## src/rtl/fetch_queue_pkg.sv

```systemverilog
// fetch_queue_pkg: shared CPU constants used by the fetch buffer.
package fetch_queue_pkg;
  localparam logic [31:0] NOP_INSTR      = 32'h0000_0000;
  localparam logic [31:0] PC_RESET       = 32'h0000_3000;
  localparam logic [31:0] PC_LINK_OFFSET = 32'd8;
endpackage

```

## src/rtl/fetch_queue.sv

```systemverilog
// fetch_queue: FIFO of fetched (pc, instr) pairs feeding ID, with PC back-pressure and redirect flush.
module fetch_queue
  import fetch_queue_pkg::*;
#(
  parameter int DEPTH = 4,
  parameter int CW    = $clog2(DEPTH) + 1
) (
  input  logic          clk,
  input  logic          reset,
  input  logic [31:0]   pc_in,
  input  logic [31:0]   instr_in,
  output logic          pc_en,
  input  logic          flush,
  output logic          id_valid,
  input  logic          id_ready,
  output logic [31:0]   id_instr,
  output logic [31:0]   id_pc,
  output logic [31:0]   id_pc8,
  output logic [CW-1:0] count
);
  localparam int AW = $clog2(DEPTH);
  logic [63:0]   mem [DEPTH];
  logic [AW-1:0] rd_ptr, wr_ptr;
  logic          full, enq, deq;
  logic [63:0]   head;
  assign full     = count == CW'(DEPTH);
  assign id_valid = count != '0;
  // A full queue refuses to enqueue even while draining, keeping id_ready off the pc_en path.
  assign enq      = !full && !flush;
  assign deq      = id_valid && id_ready && !flush;
  assign pc_en    = !full || flush;
  assign head     = mem[rd_ptr];
  always_comb begin
    id_pc    = id_valid ? head[63:32] : '0;
    id_instr = id_valid ? head[31:0] : NOP_INSTR;
    id_pc8   = id_valid ? head[63:32] + PC_LINK_OFFSET : '0;
  end
  always_ff @(posedge clk or negedge reset) begin
    if (!reset) begin
      rd_ptr <= '0;
      wr_ptr <= '0;
      count  <= '0;
    end else if (flush) begin
      rd_ptr <= '0;
      wr_ptr <= '0;
      count  <= '0;
    end else begin
      if (enq) wr_ptr <= wr_ptr + 1'b1;
      if (deq) rd_ptr <= rd_ptr + 1'b1;
      count <= count + CW'(enq) - CW'(deq);
    end
  end
  always_ff @(posedge clk)
    if (enq) mem[wr_ptr] <= {pc_in, instr_in};
endmodule

```

## config.mk

```make
export PLATFORM = ihp-sg13g2
export DESIGN_NAME = fetch_queue
export DESIGN_NICKNAME = d
export VERILOG_FILES = /design/src/rtl/fetch_queue_pkg.sv /design/src/rtl/fetch_queue.sv
export SDC_FILE = /design/constraint.sdc
export NUM_CORES = 1
export LEC_CHECK = 0
export ABC_AREA = 0
export BUFFER_PORTS_ARGS = -buffer_cell sg13g2_buf_2
export CORE_UTILIZATION = 40
export CTS_CLUSTER_DIAMETER = 60
export CTS_CLUSTER_SIZE = 4
export DETAILED_ROUTE_END_ITERATION = 16
export SLEW_MARGIN = 10
export SYNTH_ARGS = -nofsm -noshare
export SYNTH_HDL_FRONTEND = slang
export SYNTH_SLANG_ARGS = --single-unit
```

## constraint.sdc

```tcl
create_clock -name clk -period 1.9 [get_ports clk]
set_clock_uncertainty 0.2 [all_clocks]
set_input_delay 0.095 -clock clk [delete_from_list [all_inputs] [get_ports clk]]
set_output_delay 0.095 -clock clk [all_outputs]
set_load 0.03 [all_outputs]
```

### Word-level counts from Yosys, hierarchy flattened

Memories as Yosys holds them, arrays and structs flattened.
Index checks and enable logic that the tools add are counted.

| cells by class | value |
|---|---|
| equality and inequality tests | 1 |
| reduce and logical (&&, ||, !) cells | 9 |
| mux-type cells | 10 |
| add/sub/neg operators | 5 |

Operators by type and width:

| cell | number |
|---|---|
| 32-bit two-way mux | 3 |
| 32-bit by 4-bit adder with 32-bit output (second input constant) | 1 |
| 2-bit two-way mux | 4 |
| 2-bit by 1-bit adder with 2-bit output (second input constant) | 2 |
| 2-bit nonzero test | 2 |
| 3-bit by 1-bit adder with 3-bit output | 1 |
| 3-bit equality test (second input constant) | 1 |
| 1-bit logical AND | 3 |
| 3-bit two-way mux | 1 |
| 3-bit nonzero test | 1 |
| 3-bit by 1-bit subtractor with 3-bit output | 1 |
| 1-bit logical NOT | 2 |
| 1-bit two-way mux | 2 |
| 1-bit logical OR | 1 |

| word-level totals | value |
|---|---|
| memories kept | 1 |
| bits in registers | 7 |
| logic and storage cells | 29 |
| bits of input ports | 68 |
| memory bits (writable) | 256 |
| output and inout port bits | 101 |

Memories:

| name | depth | width | read ports | clocked after Yosys merged registers in | wr ports | line | text |
|---|---|---|---|---|---|---|---|
| mem | 4 | 64 | 1 | 0 | 1 | fetch_queue.sv:22 | `logic [63:0] mem [DEPTH];` |

### Logic depth before layout (Yosys ltp)

Gate-level depths: netlist of the first run.

| logic depth | value |
|---|---|
| word-level depth | 6 |
| mapped depth | 9 |
| mapped depth without buffers | 5 |

### Worst setup path after synthesis of the first run

No wires, ideal clock.

| timing | value |
|---|---|
| kind | register to output |
| start point | register rd_ptr[0] |
| end point | output port id_pc8[0] |
| cell stages (with the launch flop) | 9 |
| arrival | 1.640 ns |
| required time | 1.605 ns |
| buffers on the path | 6 |
| slack | -0.035 ns |
| path through | dfrbpq_1 -> buf_8 -> buf_8 -> buf_4 -> buf_2 -> buf_2 -> mux4_1 -> nor2b_1 -> buf_1 |

| on the way | value |
|---|---|
| word-level cells in the longest chain between the ends | 3 |

Ends and longest elaborated chain:

| element | line | text |
|---|---|---|
| from (decl) | fetch_queue.sv:23 | `logic [AW-1:0] rd_ptr, wr_ptr;` |
| from (signal assigned) | fetch_queue.sv:49 | `if (deq) rd_ptr <= rd_ptr + 1'b1;` |
| memory 4 x 64 bit | n/a |  |
| 32-bit by 4-bit adder with 32-bit output | fetch_queue.sv:36 | `id_pc8 = id_valid ? head[63:32] + PC_LINK_OFFSET : '0;` |
| 32-bit two-way mux | fetch_queue.sv:36 |  |
| to (decl) | fetch_queue.sv:18 | `output logic [31:0] id_pc8,` |

No other way between the ends.

### Worst setup path in the final report of the first run

| timing | value |
|---|---|
| start point | register rd_ptr[0] |
| end point | output port id_pc8[26] |

Same word-level chain as after synthesis.

==> results of run 1 <==
-- worst max-delay path: stages (launching register included) --
cell and delay (ns):
dfrbpq_2 0.21, buf_4 0.10, buf_8 0.08, mux4_1 0.21, nand3_1 0.09, buf_4 0.10, nor4_2 0.16, buf_8 0.14
buf_8 0.08, nand3_1 0.09, mux2_1 0.18, buf_8 0.09
-- cells in the mapped netlist --
master	n
buf_4	1
nand2b_1	2
nand2_1	12
buf_16	1
xnor2_1	12
and2_1	2
buf_8	4
a22oi_1	1
nor4_1	3
dfrbpq_1	263
nor2_1	41
inv_1	6
mux4_1	64
nand3_1	12
buf_1	54
nor3_1	4
nor2b_1	65
or2_1	2
nor4_2	1
a21oi_1	4
and3_1	3
and4_1	2
xor2_1	4
o21ai_1	2
nand4_1	7
tiehi	1
mux2_1	272
buf_2	6
nand3b_1	2
-- power by group through the flow --
stage / Combinational, uW / Clock, uW / Sequential [uW]
floorplan: 2480 / 0 / 10100
global placement: 3250 / 0 / 10400
detailed placement: 3290 / 0 / 10400
CTS: 3620 / 9860 / 10300
global route: 3990 / 10100 / 10500
finish: 3710 / 9790 / 10300
-- path summary, 6_finish.rpt --
path	startpoint	end	slack, ns	cells after the start
max in group asynchronous	reset	wr_ptr[0]$_DFFE_PN0P_	1.34	2
min in group asynchronous	reset	count[2]$_DFF_PN0_	0.14	2
worst min-delay path	instr_in[1]	mem[1][1]$_DFFE_PP_	0.08	3
worst max-delay path	rd_ptr[0]$_DFFE_PN0P_	id_pc8[26]	-0.31	11
worst max register to register	count[1]$_DFF_PN0_	mem[0][38]$_DFFE_PP_	0.25	7
worst min register to register	mem[3][3]$_DFFE_PP_	mem[3][3]$_DFFE_PP_	0.11	1
-- sequential cells by signal (all words and copies together) (netlist names) --
name and cells:
mem 256, count 3, rd_ptr 2, wr_ptr 2
-- cell families after synthesis --
group | after synthesis
AO/OA/AOI/OAI | 7
XOR/XNOR | 16
buffers and inverters | 72
flip-flops | 263
multiplexers | 336
other | 1
AND/OR/NAND/NOR | 158
-- final cells by class --
cell class	count	share of cell area
clock buffer	97	0.1326
clock inverter	4	0.0007144
sequential	263	0.3903
multi-input combinational	517	0.2774
timing repair buffer	388	0.1418
inverter	6	0.0009891
tie	256	0.05627
-- routing by layer --
metal | wire length [um] | up-vias | GRT usage
Metal1 | - | 4465 | -
Metal4 | 173 | 0 | 0
Metal2 | 23210 | 3715 | 0.1804
Metal5 | 0 | - | 0
Metal3 | 19640 | 36 | 0.1267
-- cell usage in the layout (no fill, tap or decap), drive strengths merged --
| cell type | n |
|---|---|
| inv | 10 |
| and3 | 3 |
| buf | 418 |
| nor2b | 65 |
| a21oi | 4 |
| or2 | 2 |
| nor2 | 41 |
| o21ai | 2 |
| and2 | 2 |
| xor2 | 4 |
| nand3 | 12 |
| nand3b | 2 |
| and4 | 2 |
| dlygate4sd3 | 67 |
| mux4 | 64 |
| tiehi | 256 |
| nor4 | 4 |
| nand2b | 2 |
| nand2 | 12 |
| xnor2 | 12 |
| a22oi | 1 |
| nor3 | 4 |
| nand4 | 7 |
| mux2 | 272 |
| dfrbpq | 263 |
-- per-stage QoR --
| stage | setup TNS (ns) | area, um2 |
|---|---|---|
| 5_1_grt | -9.298 | 33020 |
| 3_3_place_gp | 0 | 26480 |
| 2_1_floorplan | -0.1065 | 24440 |
| 4_1_cts | -6.269 | 32720 |
| 6_report | -6.076 | 33020 |
| 3_5_place_dp | -0.03991 | 26480 |
-- repair_timing --
item	CTS	global route
hold endpoints to repair	270	0
setup endpoints to repair	68	58
setup buffers	20	6
hold buffers	67	0
resized for setup	84	43
pin swaps	10	17
==> run summary, run 1 <==
The run finished, with violations left. The final reports fail on max-fanout violations, negative setup slack. The total overflow left after global routing is 0.

Tap insertion was completed with 0 tapcells. STA puts the critical path data required time at 1.60 ns. Summing all multi-input logic gate instances after layout gives 9159 um2. Synthesis instantiated 29 different standard cells from the library. The share of synthesized area occupied by flip-flops and latches is 0.5703. The tools report the number of buffers inserted during clock tree synthesis as 84. The growth of design area from synthesis to finish was 46.15%; the die outline height was 272.7 um. The synthesized netlist occupies a cell area of 22,590 um2. The critical path is of the flip-flop to primary output type.

The Yosys warning count came out at 1. The worst path arrival time is 1.91 ns. The power density over the cells is 721.1 nW/um2. The average detailed-routed wire length per instance is 28.11 um, and the overall via count from detail_route is 8,216. The area enclosed by the die boundary is 74,340 um2. Routability-driven placement finished with a final weighted congestion of 0.5003. The number of pins exceeding their max-slew limit in the final report was 0; the flip-flop and latch count after synthesis was 263.

Setup violations remaining at the end of the flow were counted as 26. The area of the core region was 55,570 um2; the largest fanout of any net on the critical path was 8. The minimum setup slack after placement was -0.03991 ns. After detailed routing, the number of remaining DRC violations is 0. The run gives 1 as the number of max-fanout violations in the final report. In this run the power spent charging and discharging nets is 4530 uW.

The initial antenna violation count was 0; the total design power was 23,810 uW. The share of the synthesized area in the top cell type was 0.5703. Type of the most critical hold path: primary input to flip-flop. The number of sinks handled by clock tree synthesis was 263; the post-synthesis mux area share was 0.3264. VDD sags by at most 0.009106 V. The clock reaches the later pin of the worst-skew pair after 0.39 ns. For this run, the number of standard cells in the final layout without fillers is 1,531. Input and output buffers added on the ports amount to 168. Sorting the synthesized cells by area gives the leading types as dfrbpq_1 (57%), mux2_1 (22%), mux4_1 (11%).

The sequential cells in the finished layout cover a total of 12,890 um2. The xor and xnor area share after synthesis came out at 0.01028. The synthesized-area fraction occupied by ao, oa, aoi and oai cells was 0.002889; the mean area per synthesized cell was 26.49 um2. The share of final-layout standard cells stronger than drive strength 1 was 0.2319. The tools report the number of cells in the design after placement as 1,338.

In this run the horizontal extent of the chip is 272.7 um. STA classifies the critical path endpoint as a primary output. The proportion of power drawn by flip-flops and latches is 0.433, and the post-layout utilization of the core is 0.5942. The wire-length estimate of the detail-placed layout is 31,440 um. Final hold slack: 0.08448 ns. In this run the core area contains 62 standard-cell rows. After synthesis, the largest family of logic cells by area is multiplexers. The clock passes through at most 3 buffers. After the first detailed-routing iteration, the DRC count stood at 254. The leakage power summed over all cells was 1.745 uW. The relative max-transition margin was 0.8719; the slew at the pin closest to its max-slew limit was 0.3212 ns. The clock period minus worst slack works out to 2.210 ns. The first global-routing pass estimated 65,950 um of wire. For this run, the top clock speed supported by timing is 452.5 MHz. The switching share of power works out to 0.1903. The global router's overall resource usage was 0.07557. STA classifies the critical path startpoint as a flip-flop.

Fill cells in the final layout number 2,643. Setup repair after global routing could not meet its margin everywhere. Initial cell density of the core: 0.4066. Clock-pin slew was measured on the worst setup and hold paths at 0.02 ns. The post-synthesis cell count is 853. After detailed routing, the total wire length is 43,030 um.

The number of inserted diodes was 0; the final cycle utilization of the critical path was 1.163. The maximum number of pins on one net before global-route repair came out at 17. The run gives 19,280 uW as the internal power summed over all cells. For the final critical-path setup slack, the log shows -0.3099 ns. The ratio of routed vias to standard cells was 5.366.

Via count of the first global-routing pass: 9,274. The buffer type at the clock tree root was buf_8. For this design the top-level I/O count stands at 169.

The area share of and/or/nand/nor cells after synthesis is 0.06184. The number of hold violations in the final report came out at 0. TritonCTS built the clock tree. The logs give 1,584 for the net count reported at finish and 4 for the CTS H-tree depth.

The run gives 0 as the number of violations of the max-capacitance limit. The library cell occupying the most area in the post-synthesis netlist was dfrbpq_1. The combinational fraction of design power was 0.156; the number of nets still failing antenna checks after routing was 0. The clock network fraction of design power was 0.411; the detailed-router iteration count before antenna repair was 5.
(Power assumes the default switching activity.)
==> run 2: changes to the inputs <==
==> constraint.sdc (replaced) <==
create_clock -name clk -period 2.5 [get_ports clk]
set_clock_uncertainty 0.2 [all_clocks]
set_input_delay 0.125 -clock clk [delete_from_list [all_inputs] [get_ports clk]]
set_output_delay 0.125 -clock clk [all_outputs]
set_load 0.03 [all_outputs]
==> run 2 against run 1 <==
The run ends with max-fanout violations unresolved. Critical path depth down 2. Final cell count down 1.9%. Highest routed layer unchanged. Via count down 0.78%.
==> run summary, run 2 (synthesis gave the netlist of run 1 again) <==
The flow ran to the end, but the final reports show violations. The final reports fail on max-fanout violations. The run gives 62 (unchanged) as the cell row count. The I/O pin count was 169 (unchanged); the total of buffers placed on input and output ports was 168 (unchanged). For the number of violations of the max-capacitance limit, the log shows 0 (unchanged). The total routed wire length on the Metal2 layer was 23,450 um (+1.0%). The capturing element type of the critical path is a primary output. The total overflow reported by the global router is 0 (unchanged).

The share of final-layout standard cells stronger than drive strength 1 was 0.1971 (-0.03480); the routability congestion estimate from global placement was 0.4990 (-0.26%). More flip-flops sit in one register than any other, and that register is mem. The detailed-router iteration count before antenna repair is 4 (-1). The total of endpoints with negative setup slack in the final report was 0 (-100%). The run gives 263 (unchanged) as the number of sinks handled by clock tree synthesis. The die outline height is 272.7 um (unchanged), and the number of inserted diodes is 0 (unchanged). Number of pins exceeding their max-slew limit in the final report: 0 (unchanged). Total Metal3 wirelength after detailed routing: 19,900 um (+1.3%). The run gives 0.1044 ns (+0.4143 ns) as the final critical-path setup slack. The slew at the pin closest to its max-slew limit is 0.4461 ns (+0.1249 ns). The growth of design area from synthesis to finish is 41.74%.

For this design, the slowest cell found on the critical path is mux4_1. The relative max-transition margin is 0.8221 (-0.04981). The leakage power summed over all cells was 1.783 uW (+2.2%); the average detailed-routed wire length per instance was 29.01 um (+3.2%).

For the number of DRC markers after the initial detailed-route iteration, the log shows 264 (+3.9%). Counting I/O delays and the setup requirement, the final critical path takes 2.396 ns. Width of the die: 272.7 um (unchanged).

The flip-flop count of the largest register after layout is 256 (unchanged), and the highest attainable clock frequency is 417.4 MHz. The maximum ir drop on the vdd rail was 0.008668 V (-4.8%); the tap cell count was 0 (unchanged). The power density over the cells is 559.1 nW/um2 (-22%). The tools report the number of nets still failing antenna checks after routing as 0 (unchanged). For the area enclosed by the die boundary, the log shows 74,340 um2 (unchanged). Kind of cell adding the most delay to the critical path: simple AND/OR/NAND/NOR gates. The tools report the wire length after detailed routing as 43,570 um (+1.2%). The root buffer cell chosen for the clock tree is buf_8.

The run gives 1,555 (-1.8%) as the net count reported at finish. The classification of the worst setup path was flip-flop to primary output. The clock latency of the later-clocked register in the worst-skew pair came out at 0.39 ns (about the same). The sum of buffers and inverters on the critical path works out to 4 (-2). The top cell types in the final layout, fill and taps aside, are mux2_1 (272), dfrbpq_1 (261), tiehi (256). The type of the most critical hold path was primary input to flip-flop.

The worst setup path is launched from a flip-flop. Initial cell density of the core: 0.4066 (unchanged). Overall via count from detail_route: 8,152 (-0.78%). Initial antenna violation count: 0 (unchanged).

The tools report the post-place instance area as 26,150 um2 (-1.2%). The total design power was 17,900 uW (-25%); the number of max-fanout violations in the final report was 1 (unchanged). The ratio of routed vias to standard cells came out at 5.427 (+1.1%).

The maximum cell stage delay along the critical path was 0.28 ns (+0.07 ns); the post-route DRC violation count was 0 (unchanged). The critical path goes through buf_8 -> buf_16 -> mux4_1 -> nand4_1 -> nor4_2 -> buf_4 -> nand4_1 -> mux2_1 -> buf_8. Via count of the first global-routing pass: 9,387 (+1.2%).

The number of buffers inserted during clock tree synthesis was 84 (unchanged). TritonCTS built the clock tree. The wire length of the first global-routing pass was 66,730 um (+1.2%). The uppermost metal layer occupied by signal nets was Metal4.

The CTS H-tree depth is 4 (unchanged). The global router's overall resource usage was 0.07722 (+0.001646); the area of the core region was 55,570 um2 (unchanged). The logs give 3 (unchanged) for the maximum number of buffers from clock root to sink and 32,020 um2 (-3.0%) for the post-layout instance area. For the post-layout utilization of the core, the log shows 0.5763 (-0.01789). The logs give 0 ns (+6.076 ns) for the post-route setup TNS and 0 (unchanged) for the number of hold violations in the final report. The CTS clock-pin slew for the worst setup and hold paths was 0.02 ns (about the same).

The logs give 17 (unchanged) for the maximum number of pins on one net before global-route repair and 32,540 um (+3.5%) for the final HPWL from detailed placement. Setup repair after global routing could not meet its margin everywhere. The largest fanout of any net on the critical path is 8 (unchanged), and the data required time at the worst endpoint is 2.17 ns (+0.57 ns). The final cycle utilization of the critical path was 0.9583. The run gives 225 um (+30%) as the Metal4 routed wirelength.

In the final layout, the registers with the most flip-flops are mem: 256 flops, count: 3 flops. The logs give 0.1497 ns (+0.1896 ns) for the minimum setup slack after placement and 2.07 ns (+0.16 ns) for the worst path arrival time. Leaving out fill and tap cells, the most frequent cell in the layout is mux2_1.
==> run 2: cell types whose count changed in the layout (fill, tap and decap cells not counted), sizes merged <==
cell / change
buf: -29
==> run 2: layout make-up <==
cell class                 count  area [um2]
tie                          256        1858
multi-input combinational    517        9070
clock inverter                 4       23.59
sequential                   263       12890
fill                        2696       23550
clock buffer                  97        4378
inverter                       6       32.66
timing repair buffer         359        3774
==> run 2: through the flow <==
step	hold WS (ns)	std cells
after floorplan	0.02201	1108
after global placement	0.1079	1310
after detailed placement	0.1095	1310
after CTS	0.07160	1487
after global routing	0.05229	1502
final	0.1098	1502
==> run 2: routing by layer <==
metal / global-route usage / vias up
Metal1: - / 4419
Metal2: 0.1844 / 3704
Metal3: 0.1294 / 29
Metal4: 0 / 0
Metal5: 0 / -
==> run 2: repair_timing <==
action	CTS	global route
resized for setup	14	21
endpoints found under the setup margin	27	18
pin swaps	3	7
endpoints found under the hold margin	270	0
hold buffers	67	0
gates cloned	0	0
setup buffers	9	15
==> run 2: worst min-delay path: stages <==
cell           delay [ns]
dlygate4sd3_1        0.34
buf_2                0.09
mux2_1               0.09
==> run 2: final timing paths <==
path / startpoint / end / slack (ns) / cells after the start
min in group asynchronous: reset / count[2]$_DFF_PN0_ / 0.15 / 2
hold / removal: instr_in[10] / mem[2][10]$_DFFE_PP_ / 0.11 / 3
setup / recovery: rd_ptr[0]$_DFFE_PN0P_ / id_pc8[29] / 0.10 / 9
setup reg to reg: count[1]$_DFF_PN0_ / mem[0][55]$_DFFE_PP_ / 0.64 / 7
max in group asynchronous: reset / rd_ptr[1]$_DFFE_PN0P_ / 1.93 / 2
hold reg to reg: mem[1][61]$_DFFE_PP_ / mem[1][61]$_DFFE_PP_ / 0.11 / 1
==> run 2: report_power, final <==
part | internal (uW) | switching, uW
Clock | 5580 | 1870
Combinational | 1480 | 1090
Sequential | 7400 | 477
